--- src/rtl/cpu_bus_pkg.sv ---
// Shared definitions for the CPU-to-Wishbone bus master.
//   - Access size encodings used on cpu_size.
//   - Master FSM state type.
//   - Alignment check used when a request is accepted.
package cpu_bus_pkg;

    localparam logic [1:0] SZ_BYTE  = 2'b00;
    localparam logic [1:0] SZ_HALF  = 2'b01;
    localparam logic [1:0] SZ_WORD  = 2'b10;
    localparam logic [1:0] SZ_DWORD = 2'b11;

    typedef enum logic [1:0] {
        ST_IDLE = 2'd0,
        ST_BUS  = 2'd1,
        ST_RESP = 2'd2
    } state_t;

    // True when the low address bits are not a multiple of the access size.
    function automatic logic is_misaligned(input logic [1:0] size, input logic [2:0] addr_lo);
        logic bad;
        case (size)
            SZ_HALF:  bad = addr_lo[0];
            SZ_WORD:  bad = |addr_lo[1:0];
            SZ_DWORD: bad = |addr_lo;
            default:  bad = 1'b0;
        endcase
        return bad;
    endfunction

endpackage

--- src/rtl/cpu_bus_lane_steer.sv ---
// Combinational byte-lane steering for the bus master.
// Request side (from the CPU inputs):
//   req_off, req_size, req_wdata -> sel (byte select), wdata_steered (lane-aligned data)
// Response side (from registered transfer info):
//   rsp_off, rsp_size, rsp_signed, bus_rdata -> rdata_ext (right-aligned, extended)
module cpu_bus_lane_steer
    import cpu_bus_pkg::*;
#(
    parameter int DATA_W = 32
) (
    input  logic [$clog2(DATA_W/8)-1:0] req_off,
    input  logic [1:0]                  req_size,
    input  logic [DATA_W-1:0]           req_wdata,
    input  logic [$clog2(DATA_W/8)-1:0] rsp_off,
    input  logic [1:0]                  rsp_size,
    input  logic                        rsp_signed,
    input  logic [DATA_W-1:0]           bus_rdata,
    output logic [DATA_W/8-1:0]         sel,
    output logic [DATA_W-1:0]           wdata_steered,
    output logic [DATA_W-1:0]           rdata_ext
);
    localparam int LANES = DATA_W / 8;

    logic [DATA_W-1:0] shifted;
    logic [DATA_W-1:0] keep;
    logic              sign_bit;

    // Enable 2^size contiguous lanes starting at the byte offset.
    always_comb begin
        sel           = LANES'((16'd1 << (5'd1 << req_size)) - 16'd1) << req_off;
        wdata_steered = req_wdata << {req_off, 3'b000};
    end

    // Bring the addressed bytes down to bit 0, keep only the access width and
    // fill the rest with copies of the top kept bit when a signed read asks for it.
    // A word on a 32-bit bus keeps every bit, so it never gets extended.
    always_comb begin
        shifted = bus_rdata >> {rsp_off, 3'b000};
        case (rsp_size)
            SZ_BYTE: begin
                keep     = DATA_W'(8'hFF);
                sign_bit = shifted[7];
            end
            SZ_HALF: begin
                keep     = DATA_W'(16'hFFFF);
                sign_bit = shifted[15];
            end
            SZ_WORD: begin
                keep     = DATA_W'(32'hFFFF_FFFF);
                sign_bit = shifted[31];
            end
            default: begin
                keep     = '1;
                sign_bit = 1'b0;
            end
        endcase
        rdata_ext = (shifted & keep) | ((rsp_signed && sign_bit) ? ~keep : '0);
    end

endmodule

--- src/rtl/cpu_bus_master.sv ---
// CPU-side master for a Wishbone classic bus, one transfer at a time.
// CPU side:  cpu_req/we/size/signed/addr/wdata in; cpu_rdata, cpu_ready (one-cycle
//            completion pulse) and cpu_err (failed transfer) out.
// Bus side:  wb_cyc_o/stb_o/we_o/adr_o/sel_o/dat_o out; wb_dat_i/ack_i/err_i in.
// Misaligned or illegal-size requests fail without a bus cycle; a watchdog aborts
// bus cycles that get no ack/err within TIMEOUT cycles (TIMEOUT = 0 disables it).
module cpu_bus_master
    import cpu_bus_pkg::*;
#(
    parameter int DATA_W  = 32,
    parameter int ADDR_W  = 32,
    parameter int TIMEOUT = 255
) (
    input  logic                clk,
    input  logic                reset,
    input  logic                cpu_req,
    input  logic                cpu_we,
    input  logic [1:0]          cpu_size,
    input  logic                cpu_signed,
    input  logic [ADDR_W-1:0]   cpu_addr,
    input  logic [DATA_W-1:0]   cpu_wdata,
    output logic [DATA_W-1:0]   cpu_rdata,
    output logic                cpu_ready,
    output logic                cpu_err,
    output logic                wb_cyc_o,
    output logic                wb_stb_o,
    output logic                wb_we_o,
    output logic [ADDR_W-1:0]   wb_adr_o,
    output logic [DATA_W/8-1:0] wb_sel_o,
    output logic [DATA_W-1:0]   wb_dat_o,
    input  logic [DATA_W-1:0]   wb_dat_i,
    input  logic                wb_ack_i,
    input  logic                wb_err_i
);
    localparam int LANES = DATA_W / 8;
    localparam int OFF_W = $clog2(LANES);
    localparam int CNT_W = (TIMEOUT > 1) ? $clog2(TIMEOUT) : 1;
    // The abort fires on the cycle whose increment would make the count reach TIMEOUT.
    localparam logic [CNT_W-1:0] TO_LAST = CNT_W'((TIMEOUT > 0) ? TIMEOUT - 1 : 0);

    state_t            state;
    logic [1:0]        size_q;
    logic              signed_q;
    logic [OFF_W-1:0]  off_q;
    logic [CNT_W-1:0]  count;

    logic [LANES-1:0]  steer_sel;
    logic [DATA_W-1:0] steer_wdata;
    logic [DATA_W-1:0] steer_rdata;
    logic              access_bad;
    logic              timed_out;

    assign access_bad = ((cpu_size == SZ_DWORD) && (DATA_W == 32)) ||
                        is_misaligned(cpu_size, cpu_addr[2:0]);
    assign timed_out  = (TIMEOUT != 0) && (count == TO_LAST);

    // Write steering works on the live CPU inputs so sel/data can be registered as the
    // request is taken; read extraction uses the offset/size captured with it.
    cpu_bus_lane_steer #(.DATA_W(DATA_W)) u_steer (
        .req_off       (cpu_addr[OFF_W-1:0]),
        .req_size      (cpu_size),
        .req_wdata     (cpu_wdata),
        .rsp_off       (off_q),
        .rsp_size      (size_q),
        .rsp_signed    (signed_q),
        .bus_rdata     (wb_dat_i),
        .sel           (steer_sel),
        .wdata_steered (steer_wdata),
        .rdata_ext     (steer_rdata)
    );

    always_ff @(posedge clk or negedge reset) begin
        if (!reset) begin
            state     <= ST_IDLE;
            size_q    <= '0;
            signed_q  <= 1'b0;
            off_q     <= '0;
            count     <= '0;
            cpu_rdata <= '0;
            cpu_ready <= 1'b0;
            cpu_err   <= 1'b0;
            wb_cyc_o  <= 1'b0;
            wb_stb_o  <= 1'b0;
            wb_we_o   <= 1'b0;
            wb_adr_o  <= '0;
            wb_sel_o  <= '0;
            wb_dat_o  <= '0;
        end else begin
            case (state)
                ST_IDLE: begin
                    cpu_ready <= 1'b0;
                    cpu_err   <= 1'b0;
                    if (cpu_req) begin
                        size_q   <= cpu_size;
                        signed_q <= cpu_signed;
                        off_q    <= cpu_addr[OFF_W-1:0];
                        if (access_bad) begin
                            state     <= ST_RESP;
                            cpu_ready <= 1'b1;
                            cpu_err   <= 1'b1;
                        end else begin
                            state    <= ST_BUS;
                            count    <= '0;
                            wb_cyc_o <= 1'b1;
                            wb_stb_o <= 1'b1;
                            wb_we_o  <= cpu_we;
                            wb_adr_o <= {cpu_addr[ADDR_W-1:OFF_W], {OFF_W{1'b0}}};
                            wb_sel_o <= steer_sel;
                            wb_dat_o <= steer_wdata;
                        end
                    end
                end
                ST_BUS: begin
                    if (wb_err_i || wb_ack_i || timed_out) begin
                        state     <= ST_RESP;
                        wb_cyc_o  <= 1'b0;
                        wb_stb_o  <= 1'b0;
                        wb_we_o   <= 1'b0;
                        cpu_ready <= 1'b1;
                        // A bus error beats an ack in the same cycle; an ack beats the watchdog.
                        cpu_err   <= wb_err_i || !wb_ack_i;
                        if (wb_ack_i && !wb_err_i && !wb_we_o) begin
                            cpu_rdata <= steer_rdata;
                        end
                    end else begin
                        count <= count + 1'b1;
                    end
                end
                ST_RESP: begin
                    state     <= ST_IDLE;
                    cpu_ready <= 1'b0;
                    cpu_err   <= 1'b0;
                end
                default: begin
                    state <= ST_IDLE;
                end
            endcase
        end
    end

endmodule

--- config.mk ---
export PLATFORM = ihp-sg13g2
export DESIGN_NAME = cpu_bus_master
export DESIGN_NICKNAME = d
export VERILOG_FILES = /design/src/rtl/cpu_bus_pkg.sv /design/src/rtl/cpu_bus_lane_steer.sv /design/src/rtl/cpu_bus_master.sv
export SDC_FILE = /design/constraint.sdc
export NUM_CORES = 1
export LEC_CHECK = 0
export BUFFER_PORTS_ARGS = -buffer_cell sg13g2_buf_1
export CORE_UTILIZATION = 32
export CTS_BUF_LIST = sg13g2_buf_4 sg13g2_buf_8
export DETAILED_ROUTE_END_ITERATION = 8
export GPL_ROUTABILITY_DRIVEN = 0
export SYNTH_ARGS = -nofsm -noshare
export SYNTH_HDL_FRONTEND = slang
export SYNTH_SLANG_ARGS = --single-unit
--- constraint.sdc ---
create_clock -name clk -period 2.1 [get_ports clk]
set_input_delay 0.105 -clock clk [delete_from_list [all_inputs] [get_ports clk]]
set_output_delay 0.105 -clock clk [all_outputs]
set_load 0.01 [all_outputs]
======== Word level (Yosys, flattened, before mapping) ========
Cells that the tools add are included.
storage, ports and cells
  input port bits ......................... 105
  register bits after elaboration ......... 117
  output and inout bits ................... 105
cells by class
  mux-type cells .......................... 25
  reductions and logical operators ........ 23
  equality and inequality tests ........... 12
  add/subtract/negate cells ............... 2
  bitwise operators ....................... 4
  shift-type cells ........................ 5
operator list
  cell                   number
  $pmux W32 S2           1
  $and A32 B32 Y32       1
  $mux W32               1
  $not A32 Y32           1
  $or A32 B32 Y32        1
  $shl A32 B5 Y32        1
  $shr A32 B5 Y32        1
  $mux W8                3
  $pmux W8 S2            1
  $pmux W1 S3            4
  $mux W1                9
  $add A8 B1 Y8 const B  1
  $eq A2 B2 Y1 const B   4
  $eq A8 B8 Y1 const B   1
  $ne A2 B2 Y1 const B   4
  $reduce_and A4 Y1      2
  $eq A2 B1 Y1 const B   3
  $mux W2                3
  $reduce_and A2 Y1      3
  $reduce_and A3 Y1      2
  $shl A1 B2 Y5 const A  1
  $shl A1 B5 Y4 const A  1
  $logic_not A2 Y1       2
  $logic_or A1 B1 Y1     4
  other kinds (11)       16

======== Depth between registers and ports, before layout ========
Gate-level depths: netlist of run 1.
  depth after elaboration ................. 6
  gate-level depth with buffers ........... 8
  mapped depth without buffers ............ 4

======== Hierarchy ========
Synthesis of run 1 repeated with hierarchy kept, for this count alone.
second synthesis, totals
  cell total of the unflattened synthesis .. 548
  area, all modules ....................... 11258.3 µm²
modules (own cells, without submodules)
  module              instances  cells each  area an instance (µm²)
  cpu_bus_master      1          333         8941.3
  cpu_bus_lane_steer  1          215         2317.0

======== Worst setup path before layout of run 1 ========
Ideal clock, no wire load.
  path type ............................... input port to flip-flop
  start ................................... in cpu_size[1]
  end ..................................... reg wb_dat_o[17]
  cell stages on the path ................. 6
  slack ................................... 1.051 ns
  arrival ................................. 0.926 ns
  data required time ...................... 1.977 ns
  cells stage by stage .................... buf_8 o21ai_1 and4_2 buf_16 buf_8 mux2_2
on the way
  word-level cells in the longest chain between the ends .. 5
  elaborated cells between the ends (all ways) .. 7
  classes of those cells .................. 3 x eq/ne; 1 x mux; 1 x bitwise; 2 x reduce/logical
ends and longest elaborated chain
  what                                        RTL line                                 text
  start, declared                             cpu_bus_master.sv:18                     input logic [1:0] cpu_size,
  $eq A2 B2 Y1, or another cell as far along  cpu_bus_pkg.sv:21, cpu_bus_master.sv:53
  $pmux W1 S3                                 cpu_bus_pkg.sv:21                        case (size)
  $logic_or A1 B1 Y1 (*)                      cpu_bus_master.sv:53                     assign access_bad = ((cpu_size == SZ_DWORD) && (DATA_W == 32)) ||
  $not A1 Y1 (no line) (*)                    --
  $reduce_and A3 Y1 (no line) (*)             --
  end signal, assigned                        cpu_bus_master.sv:109                    wb_dat_o <= steer_wdata;
  end, declared                               cpu_bus_master.sv:30                     output logic [DATA_W-1:0] wb_dat_o,
Mark *: on every way between the ends. The rest lies on a longest branch, timed or not.
A chain may end at the register's enable or synchronous reset.

======== Final worst setup path of run 1 ========
  start ................................... reg state[0]
  end ..................................... reg cpu_rdata[21]
on the way
  word-level cells in the longest chain between the ends .. 2
ends and longest elaborated chain
  what                         RTL line               text
  start, declared              cpu_bus_master.sv:41   state_t state;
  start signal, assigned       cpu_bus_master.sv:74   state <= ST_IDLE;
  start signal, assigned       cpu_bus_master.sv:98   state <= ST_RESP;
  start signal, assigned       cpu_bus_master.sv:102  state <= ST_BUS;
  $eq A2 B1 Y1                 cpu_bus_master.sv:89   case (state)
  $reduce_and A3 Y1 (no line)  --
  end signal, assigned         cpu_bus_master.sv:123  cpu_rdata <= steer_rdata;
  end, declared                cpu_bus_master.sv:22   output logic [DATA_W-1:0] cpu_rdata,
No other way between the ends.

==> summary.txt, run 1 <==
Drt
  • DR pass1 iterations: 4
  • Initial DRC Count: 314
  • DRC errors left: 0
  • Via count: 5589
  • Vias per cell: 5.96
  • Routed WL: 28200 um
  • WL per Instance: 30.1 um
  • ANT nets after route: 0

Timing
  • TNS Setup: 0 ns
  • RSZ-0062 raised after global routing: false
  • Clock Skew: 0.00465 ns
  • Slew Viols, Final: 0
  • Slack of the critical path: 0.682 ns
  • Max Fclk: 705 MHz
  • Setup violations, final: 0
  • Least-Margin Pin Slew: 0.361 ns
  • Final Hold Fails: 0
  • Final Critical Period: 1.42 ns
  • Max-fanout violation count: 1
  • Slew margin rel.: 85.6%
  • Final Cycle Share: 67.5%
  • Final hold slack: 0.0331 ns

Cells and area
  • Layout cell share with drive strength beyond 1: 10.0%
  • Layout Nets: 1033
  • Commonest non-fill, non-tap cell in the layout: buf_1
  • Post-route insts no fill: 937
  • Ant. Diodes: 0
  • Area taken by multi-input logic gates: 0.00472 mm^2
  • Fillers: 2121
  • Area delta synth->final: 27.8%
  • Core Util, Final: 41.8%
  • Register area: 0.00573 mm^2
  • Most frequent cells in the layout: buf_1, dfrbpq_1, mux2_1
  • Final instance area: 0.0146 mm^2

Logic synthesis
  • Post-synthesis compound-gate area fraction: 15.7%
  • XOR/XNOR share of the synthesized area: 0.509%
  • Post-synth top area share: 50.3%
  • Leading area contributor after synthesis: dfrbpq_1
  • Synthesized instance count: 607
  • Sequential share of the synthesized area: 50.3%
  • Simple-gate share of the synthesized area: 11.3%
  • Main combinational cell family by area after synthesis: compound AO/OA/AOI/OAI gates
  • Mean post-synth cell area: 18.8 um^2
  • Register bit total from synthesis: 117
  • Top cells by area, synth: dfrbpq_1, mux2_1, a221oi_1, mux2_2, o21ai_1
  • Multiplexer area fraction after synthesis: 13.9%
  • Mapped Area: 0.0114 mm^2
  • Synthesis Warnings: 1
  • Yosys cell types: 36

Run
  • Max_cap viols: 0

Power and ir drop
  • Tot Pwr: 8.54 mW
  • Maximum VDD drop: 0.00900 V
  • Lkg Pwr: 1360 nW
  • Pwr Density: 586 mW/mm^2

Placement
  • DP Cell Count: 842
  • DP Worst Slack: 0.557 ns
  • Placed wire-length estimate: 22200 um
  • Area after DPL: 0.0128 mm^2
  • # port buffers: 207

Worst setup path
  • Crit-path max FO: 8
  • Critical path's largest stage delay: 0.35 ns
  • Critical-path cell list: nor2b_2 > nand3_1 > buf_1 > a221oi_1 > a221oi_1
  • Critical path launch point type: register
  • Crit path DAT: 1.57 ns
  • Crit Path Category: reg2reg
  • CP most frequent cell: a221oi_1
  • Crit path capture type: register
  • Crit-path slowest cell: nand3_1
  • CP Data Required Time: 2.26 ns

Floorplan
  • Die W: 224 um
  • Core area: 0.0349 mm^2
  • Well Taps: 0
  • Die extent in y: 224 um
  • Initial Utilization: 32.7%
  • Cell Rows: 49
  • Die Footprint: 0.0501 mm^2
  • IO Count: 210

Outcome
  • Failing checks: fanout limit
  • Status: finished with violations

Clocking
  • Root buf cell: buf_8
  • CTS tree: done
  • Post-CTS setup buffers: 0
  • CTS sink cnt: 117
  • Htree depth: 5
  • CTS Buf Count: 49
  • Clock Pin Slew Worst Setup and Hold Paths: 0.02 ns
  • Worst-Skew Late Latency: 0.30 ns
  • Max Buffers Root-to-Sink: 3

Global routing
  • Vias in the first global route: 6059
  • Total track usage: 7.44%
  • GRT Residual Overflow: 0
  • Maximum number of pins on one net before global-route repair: 17
  • Initial antenna violation count: 0
  • Global-route wire length before repair: 42900 um

Min path
  • Hold WC Path Type: in2reg
critical path: cells and delay by family, from the launching register on:
| family | cells | cell delay [ns] |
|---|---|---|
| compound gates | 2 | 0.25 |
| flops | 1 | 0.25 |
| buf+inv | 1 | 0.20 |
| simple gates | 2 | 0.58 |
cells in the mapped netlist, drive strengths merged:
cell / count
xnor2: 1
a21oi: 44
dfrbpq: 117
buf: 61
nor3: 9
or3: 1
inv: 30
nand4: 7
nor2b: 14
and4: 3
nor4: 2
o21ai: 46
nor2: 31
and3: 2
a22oi: 20
a21o: 8
nand3b: 3
and2: 21
nand3: 18
nand2b: 2
xor2: 3
nand2: 32
mux2: 84
tielo: 1
a221oi: 45
or2: 2
area by class of cell:
type	count	share of cell area, %
flip-flops and latches	117	39.3
multi-input cells	398	32.4
repair buffers	330	18.7
clock buffers	49	7.93
inverters	30	1.12
clock inverters	11	0.411
tie cells	2	0.0996
cells by family (layout without fill, tap and decap cells):
kind of cell	count (synthesis)	in the layout
compound gates	163	163
simple gates	147	147
flops	117	117
buf+inv	91	420
mux	84	84
xor+xnor	4	4
other cells	1	2
where the power goes:
| group | internal (mW) | switching [mW] | total (mW) |
|---|---|---|---|
| combinational | 0.816 | 0.912 | 1.73 |
| sequential | 4.02 | 0.282 | 4.30 |
| clock | 1.72 | 0.800 | 2.52 |
| total | 6.55 | 1.99 | 8.54 |
worst paths after layout:
path / slack [ns] / depth (start not counted) / from / endpoint
max in group asynchronous: 1.34 / 4 / reset / wb_adr_o[20]$_DFFE_PN0P_
worst max register to register: 0.68 / 5 / state[0]$_DFFE_PN0P_ / cpu_rdata[21]$_DFFE_PN0P_
min in group asynchronous: 0.16 / 1 / reset / wb_adr_o[30]$_DFFE_PN0P_
worst min register to register: 0.28 / 2 / wb_dat_o[23]$_DFFE_PN0P_ / wb_dat_o[23]$_DFFE_PN0P_
worst max-delay path: 0.68 / 5 / state[0]$_DFFE_PN0P_ / cpu_rdata[21]$_DFFE_PN0P_
worst min-delay path: 0.03 / 3 / cpu_wdata[5] / wb_dat_o[5]$_DFFE_PN0P_
per-layer routing:
layer   wire length, um  track usage, %  vias to the layer above  part of all wire (%)
Metal2            13800            16.9                     2563                    49
Metal1                -               -                     2939                     -
Metal5                0               0                        -                     0
Metal3            13900            13.2                       87                    49
Metal4              514          0.0174                        0                   1.8
state kept, by name (all words and copies together) (netlist names), 2 cells and up:
name and count:
wb_dat_o 32, off_q 2, wb_adr_o 30, cpu_rdata 32, state 2, wb_sel_o 4
count 8, size_q 2
timing repair:
action / 4_1_cts / 5_1_grt
hold buffers: 33 / 2
gates resized for setup: 0 / 0
endpoints found under the hold margin: 33 / 2
No activity file was read; power rests on OpenSTA's default activity.
==> inputs of run 2 (changes only) <==
==> constraint.sdc (replaced) <==
create_clock -name clk -period 1.25 [get_ports clk]
set_input_delay 0.0625 -clock clk [delete_from_list [all_inputs] [get_ports clk]]
set_output_delay 0.0625 -clock clk [all_outputs]
set_load 0.01 [all_outputs]
==> run 2 against run 1 <==
Global-route usage is 0.19 points higher. Hold slack better by 0.0031 ns. Wire length is 2.7% higher. Clock-buffer cell count stayed put. Power is 70% higher. Via count is 3.4% higher. Combinational power is 74% higher. Sequential share of layout area is 1.1 points lower. Cell area is 2.8% higher. The flow still finishes with violations (fanout limit). First-iteration DRC count is 4.8% lower. Critical path depth stayed put.
==> summary.txt, run 2 (synthesized netlist as in run 1, its figures left out) <==
Worst setup path
  • RR Endpoint: wb_adr_o[23]$_DFFE_PN0P_ (was cpu_rdata[21]$_DFFE_PN0P_)
  • Crit path capture type: register (unchanged)
  • Crit-path max FO: 8 (unchanged)
  • Critical path launch point type: register (unchanged)
  • CP Data Required Time: 1.42 ns (was 2.26 ns)
  • Worst Reg-to-Reg Cells: 5 (unchanged)
  • Origin of the critical flop-to-flop path: state[1]$_DFFE_PN0P_ (was state[0]$_DFFE_PN0P_)
  • Crit Path Category: reg2reg (unchanged)
  • Crit path DAT: 1.37 ns (was 1.57 ns)
  • R2R setup slack: 0.06 ns (was 0.68 ns)

Drt
  • Routed wl Metal3: 14300 um (was 13900 um)
  • Vias per cell: 5.98 (was 5.96)
  • DRT Metal2 WL: 14300 um (was 13800 um)
  • Metal4 wire len: 352 um (was 514 um)
  • Initial DRC Count: 299 (was 314)
  • DR pass1 iterations: 4 (unchanged)
  • WL per Instance: 30.0 um (was 30.1 um)
  • DRC errors left: 0 (unchanged)
  • Routed WL: 29000 um (was 28200 um)
  • Via count: 5781 (was 5589)
  • ANT nets after route: 0 (unchanged)

Cells and area
  • Area delta synth->final: 31.4% (was 27.8%)
  • Largest regs: cpu_rdata (32), wb_dat_o (32), wb_adr_o (30) (unchanged)
  • Area taken by multi-input logic gates: 0.00472 mm^2 (unchanged)
  • Core Util, Final: 43.0% (was 41.8%)
  • Fillers: 2106 (was 2121)
  • Layout Nets: 1062 (was 1033)
  • Ant. Diodes: 0 (unchanged)
  • Most frequent cells in the layout: buf_1, dfrbpq_1, mux2_1, buf_8, o21ai_1 (was buf_1, dfrbpq_1, mux2_1)
  • Commonest non-fill, non-tap cell in the layout: buf_1 (unchanged)
  • Final instance area: 0.0150 mm^2 (was 0.0146 mm^2)
  • Register area: 0.00573 mm^2 (unchanged)
  • Layout cell share with drive strength beyond 1: 12.4% (was 10.0%)

Timing
  • Clock Skew: 0.00637 ns (was 0.00465 ns)
  • Final Critical Period: 1.19 ns (was 1.42 ns)
  • Final hold slack: 0.0362 ns (was 0.0331 ns)
  • Slew margin rel.: 87.4% (was 85.6%)
  • Least-Margin Pin Slew: 0.317 ns (was 0.361 ns)
  • Max Fclk: 838 MHz (was 705 MHz)
  • Max-fanout violation count: 1 (unchanged)
  • Setup violations, final: 0 (unchanged)
  • Final Cycle Share: 95.5% (was 67.5%)
  • TNS Setup: 0 ns (unchanged)
  • RSZ-0062 raised after global routing: true (was false)
  • Slew Viols, Final: 0 (unchanged)
  • Final Hold Fails: 0 (unchanged)

Placement
  • Area after DPL: 0.0131 mm^2 (was 0.0128 mm^2)
  • # port buffers: 207 (unchanged)
  • Placed wire-length estimate: 22500 um (was 22200 um)

Floorplan
  • Cell Rows: 49 (unchanged)
  • Initial Utilization: 32.7% (unchanged)
  • Core area: 0.0349 mm^2 (unchanged)
  • Die W: 224 um (unchanged)
  • IO Count: 210 (unchanged)
  • Die extent in y: 224 um (unchanged)
  • Well Taps: 0 (unchanged)
  • Die Footprint: 0.0501 mm^2 (unchanged)

Outcome
  • Status: finished with violations (unchanged)
  • Failing checks: fanout limit (unchanged)

Global routing
  • Global-route wire length before repair: 44200 um (was 42900 um)
  • Maximum number of pins on one net before global-route repair: 17 (unchanged)
  • GRT Residual Overflow: 0 (unchanged)
  • Initial antenna violation count: 0 (unchanged)
  • Vias in the first global route: 6293 (was 6059)
  • Total track usage: 7.63% (was 7.44%)

Clocking
  • Root buf cell: buf_8 (unchanged)
  • Clock Pin Slew Worst Setup and Hold Paths: 0.02 ns (about the same)
  • CTS tree: done (unchanged)
  • Htree depth: 5 (unchanged)
  • CTS sink cnt: 117 (unchanged)
  • Max Buffers Root-to-Sink: 3 (unchanged)
  • Worst-Skew Late Latency: 0.30 ns (about the same)
  • CTS Buf Count: 49 (unchanged)

Min path
  • Hold depth: 3 (unchanged)
  • Hold endpoint: wb_dat_o[21]$_DFFE_PN0P_ (was wb_dat_o[5]$_DFFE_PN0P_)
  • Hold WC Path Type: in2reg (unchanged)
  • Worst Min Path Start: cpu_wdata[13] (was cpu_wdata[5])

Power and ir drop
  • Lkg Pwr: 1340 nW (was 1360 nW)
  • Pwr Density: 967 mW/mm^2 (was 586 mW/mm^2)
  • Tot Pwr: 14.5 mW (was 8.54 mW)
  • Maximum VDD drop: 0.0312 V (was 0.00900 V)

Run
  • Max_cap viols: 0 (unchanged)
[run 2: worst max path at each step]
stage                              start                   endpoint  slack, ns  cells after the start
CTS                 state[1]$_DFFE_PN0P_   wb_adr_o[23]$_DFFE_PN0P_       0.04                      5
global route        state[0]$_DFFE_PN0P_  cpu_rdata[30]$_DFFE_PN0P_     -0.007                      7
detailed placement           cpu_size[0]    wb_dat_o[5]$_DFFE_PN0P_     -0.005                      7
floorplan           off_q[1]$_DFFE_PN0P_  cpu_rdata[26]$_DFFE_PN0P_       0.22                      8
finish              state[1]$_DFFE_PN0P_   wb_adr_o[23]$_DFFE_PN0P_       0.06                      5
global placement             cpu_size[0]   wb_adr_o[31]$_DFFE_PN0P_       0.03                      6
[run 2: stage by stage]
step	setup slack, ns	cells
6_report	0.0566	966
5_1_grt	-0.00659	966
4_1_cts	0.0366	966
3_5_place_dp	-0.00499	864
3_3_place_gp	0.0292	864
2_1_floorplan	0.218	608
[run 2: power by group]
part,internal (mW),switching (mW),total (mW)
combinational,1.44,1.57,3.01
clock,2.89,1.37,4.26
sequential,6.75,0.475,7.22
[run 2: worst max-delay path, cell delays in order (launching register included)]
cell and delay [ns]:
dfrbpq_1 0.20, nor2b_1 0.12, and4_2 0.27, buf_8 0.12, buf_2 0.15, mux2_2 0.20
[run 2: layout make-up]
| class | count | share of cell area [%] |
|---|---|---|
| flip-flops and latches | 117 | 38.2 |
| repair buffers | 359 | 20.9 |
| clock buffers | 49 | 7.71 |
| clock inverters | 11 | 0.400 |
| inverters | 30 | 1.10 |
| multi-input cells | 398 | 31.5 |
| tie cells | 2 | 0.0969 |
[run 2: metal layers]
| layer | vias to the layer above | GRT usage [%] | part of all wire [%] |
|---|---|---|---|
| Metal1 | 2999 | - | - |
| Metal5 | - | 0 | 0.021 |
| Metal3 | 71 | 13.6 | 49 |
| Metal2 | 2709 | 17.3 | 49 |
| Metal4 | 2 | 0 | 1.2 |
[run 2: repair_timing]
action	in CTS	in global routing
setup endpoints to repair	0	33
gates resized for setup	0	8
endpoints found under the hold margin	42	0
hold buffers	42	0
setup buffers	0	0
==> inputs of run 3 (changes only) <==
==> constraint.sdc (replaced) <==
create_clock -name clk -period 1.4 [get_ports clk]
set_input_delay 0.07 -clock clk [delete_from_list [all_inputs] [get_ports clk]]
set_output_delay 0.07 -clock clk [all_outputs]
set_load 0.01 [all_outputs]
==> run 3 against run 2 <==
The run still ends with fanout limit unresolved. Clock power shrank 11%. Sequential power fell by 11%. Sequential cell count stayed put. Power is 11% lower. Combinational power down 12%. Critical path depth decreased by 1. Worst setup slack improved by 0.11 ns. Non-clock buffer count decreased by 8. First-iteration DRC count down 8.7%. Cell count shrank 0.83%. Critical path type unchanged. Hold slack worse by 0.011 ns.
==> summary.txt, run 3 (synthesized netlist as in run 1, its figures left out) <==
Drt
  • Via count: 5652 (was 5781)
  • Routed WL: 28800 um (was 29000 um)
  • DRC errors left: 0 (unchanged)
  • WL per Instance: 30.0 um (about the same)
  • DR pass1 iterations: 4 (unchanged)
  • Initial DRC Count: 273 (was 299)
  • Vias per cell: 5.90 (was 5.98)
  • ANT nets after route: 0 (unchanged)

Floorplan
  • Die Footprint: 0.0501 mm^2 (unchanged)
  • Die extent in y: 224 um (unchanged)
  • Initial Utilization: 32.7% (unchanged)
  • Well Taps: 0 (unchanged)
  • Cell Rows: 49 (unchanged)
  • IO Count: 210 (unchanged)
  • Die W: 224 um (unchanged)
  • Core area: 0.0349 mm^2 (unchanged)

Clocking
  • Clock Pin Slew Worst Setup and Hold Paths: 0.02 ns (about the same)
  • Htree depth: 5 (unchanged)
  • CTS tree: done (unchanged)
  • Max Buffers Root-to-Sink: 3 (unchanged)
  • Cts repair resizes: 0 (unchanged)
  • Worst-Skew Late Latency: 0.30 ns (about the same)
  • Post-CTS setup buffers: 0 (unchanged)
  • CTS Buf Count: 49 (unchanged)
  • Root buf cell: buf_8 (unchanged)
  • CTS sink cnt: 117 (unchanged)

Worst setup path
  • Crit Path Category: reg2reg (unchanged)
  • Origin of the critical flop-to-flop path: off_q[1]$_DFFE_PN0P_ (was state[1]$_DFFE_PN0P_)
  • Crit-path max FO: 7 (was 8)
  • Critical path launch point type: register (unchanged)
  • Delay-heaviest family, CP: compound AO/OA/AOI/OAI gates (was simple AND/OR/NAND/NOR gates)
  • CP Data Required Time: 1.56 ns (was 1.42 ns)
  • Worst Reg-to-Reg Cells: 4 (was 5)
  • CP most frequent cell: a221oi_1
  • R2R setup slack: 0.17 ns (was 0.06 ns)
  • RR Endpoint: cpu_rdata[24]$_DFFE_PN0P_ (was wb_adr_o[23]$_DFFE_PN0P_)
  • Critical-path cell list: mux2_1 > a221oi_1 > buf_1 > a221oi_1 (was nor2b_1 > and4_2 > buf_8 > buf_2 > mux2_2)
  • Crit path buf inv count: 1 (was 2)
  • Crit path capture type: register (unchanged)
  • Critical path's largest stage delay: 0.32 ns (was 0.27 ns)
  • Crit-path slowest cell: a221oi_1 (was and4_2)
  • Crit path DAT: 1.40 ns (was 1.37 ns)

Power and ir drop
  • Maximum VDD drop: 0.0113 V (was 0.0312 V)
  • Combinational share of power: 20.5% (was 20.8%)
  • Int Pwr: 9.87 mW (was 11.1 mW)
  • Lkg Pwr: 1350 nW (was 1340 nW)
  • NetSw: 3.02 mW (was 3.41 mW)
  • Pwr Density: 868 mW/mm^2 (was 967 mW/mm^2)
  • Sequential power share: 50.1% (was 49.9%)
  • Switching share of total power: 23.4% (was 23.6%)
  • Clock power frac: 29.4% (about the same)

Cells and area
  • Ant. Diodes: 0 (unchanged)
  • Core Util, Final: 42.6% (was 43.0%)
  • Most frequent cells in the layout: buf_1, dfrbpq_1, mux2_1 (was buf_1, dfrbpq_1, mux2_1, buf_8, o21ai_1)
  • Largest regs: cpu_rdata (32), wb_dat_o (32), wb_adr_o (30) (unchanged)
  • Area delta synth->final: 30.2% (was 31.4%)
  • Layout cell share with drive strength beyond 1: 10.9% (was 12.4%)
  • Layout Nets: 1054 (was 1062)
  • Final instance area: 0.0149 mm^2 (was 0.0150 mm^2)
  • Commonest non-fill, non-tap cell in the layout: buf_1 (unchanged)

Timing
  • Slew Viols, Final: 0 (unchanged)
  • Clock Skew: 0.00651 ns (was 0.00637 ns)
  • RSZ-0062 raised after global routing: false (was true)
  • Least-Margin Pin Slew: 0.334 ns (was 0.317 ns)
  • Final Cycle Share: 88.2% (was 95.5%)
  • Setup violations, final: 0 (unchanged)
  • Slew margin rel.: 86.7% (was 87.4%)
  • Final Critical Period: 1.23 ns (was 1.19 ns)
  • TNS Setup: 0 ns (unchanged)
  • Max Fclk: 810 MHz (was 838 MHz)
  • Final Hold Fails: 0 (unchanged)
  • Max-fanout violation count: 1 (unchanged)

Global routing
  • Maximum number of pins on one net before global-route repair: 17 (unchanged)
  • Metal4 usage: 0.0609% (was 0%)
  • Total track usage: 7.49% (was 7.63%)
  • Metal2 GRT Util: 17.0% (was 17.3%)
  • Grt Metal3 use: 13.2% (was 13.6%)
  • GRT Residual Overflow: 0 (unchanged)
  • Initial antenna violation count: 0 (unchanged)
  • Global-route wire length before repair: 42900 um (was 44200 um)
  • Gr busiest metal: Metal2 (unchanged)
  • Vias in the first global route: 6162 (was 6293)

Placement
  • Placed wire-length estimate: 22600 um (was 22500 um)
  • # port buffers: 207 (unchanged)
  • Area after DPL: 0.0130 mm^2 (was 0.0131 mm^2)

Min path
  • Worst Min Path Start: cpu_wdata[12] (was cpu_wdata[13])
  • Hold depth: 3 (unchanged)
  • Hold WC Path Type: in2reg (unchanged)
  • Hold endpoint: wb_dat_o[20]$_DFFE_PN0P_ (was wb_dat_o[21]$_DFFE_PN0P_)

Run
  • Max_cap viols: 0 (unchanged)

Outcome
  • Status: finished with violations (unchanged)
  • Failing checks: fanout limit (unchanged)
==> run 3: how the worst max path moves through the flow <==
stage	startpoint	end	slack (ns)	cells past startpoint
floorplan	off_q[1]$_DFFE_PN0P_	cpu_rdata[26]$_DFFE_PN0P_	0.37	8
global placement	state[0]$_DFFE_PN0P_	cpu_rdata[30]$_DFFE_PN0P_	0.19	6
detailed placement	off_q[1]$_DFFE_PN0P_	cpu_rdata[24]$_DFFE_PN0P_	0.17	4
CTS	off_q[1]$_DFFE_PN0P_	cpu_rdata[24]$_DFFE_PN0P_	0.17	4
global route	state[1]$_DFFE_PN0P_	wb_dat_o[1]$_DFFE_PN0P_	0.07	6
finish	off_q[1]$_DFFE_PN0P_	cpu_rdata[24]$_DFFE_PN0P_	0.17	4
==> run 3: per-stage QoR <==
stage	total power, mW	hold WS [ns]	worst slack (ns)	std cells
floorplan	7.95	0.166	0.368	608
CTS	13.0	0.0130	0.172	958
finish	12.9	0.0253	0.166	958
global placement	9.06	0.258	0.188	858
global route	13.5	0.0257	0.0657	958
detailed placement	9.09	0.261	0.168	858
==> run 3: per-layer routing <==
metal,up-vias,wire length [um]
Metal5,-,0
Metal4,0,382
Metal3,75,14200
Metal2,2595,14200
Metal1,2982,-
==> run 3: cell type report <==
type,count,area [um^2]
flip-flops and latches,117,5730
fillers,2113,20000
tie cells,2,14.5
repair buffers,351,3000
inverters,30,163
clock buffers,49,1160
clock inverters,11,59.9
multi-input cells,398,4720
==> run 3: repair_timing <==
action                                  4_1_cts  5_1_grt
hold endpoints to repair                     40        0
endpoints found under the setup margin        0        0
hold buffers                                 40        0
==> run 3: power by group through the flow <==
stage / Clock, mW / Sequential [mW] / Combinational (mW)
floorplan: 0 / 6.57 / 1.37
global placement: 0 / 6.50 / 2.56
detailed placement: 0 / 6.49 / 2.60
CTS: 3.85 / 6.48 / 2.67
global route: 4.02 / 6.56 / 2.89
finish: 3.79 / 6.46 / 2.64
==> run 3: worst reg2reg max path, stage by stage, from the launching register on <==
cell and delay (ns):
dfrbpq_1 0.26, mux2_1 0.22, a221oi_1 0.32, buf_1 0.21, a221oi_1 0.10
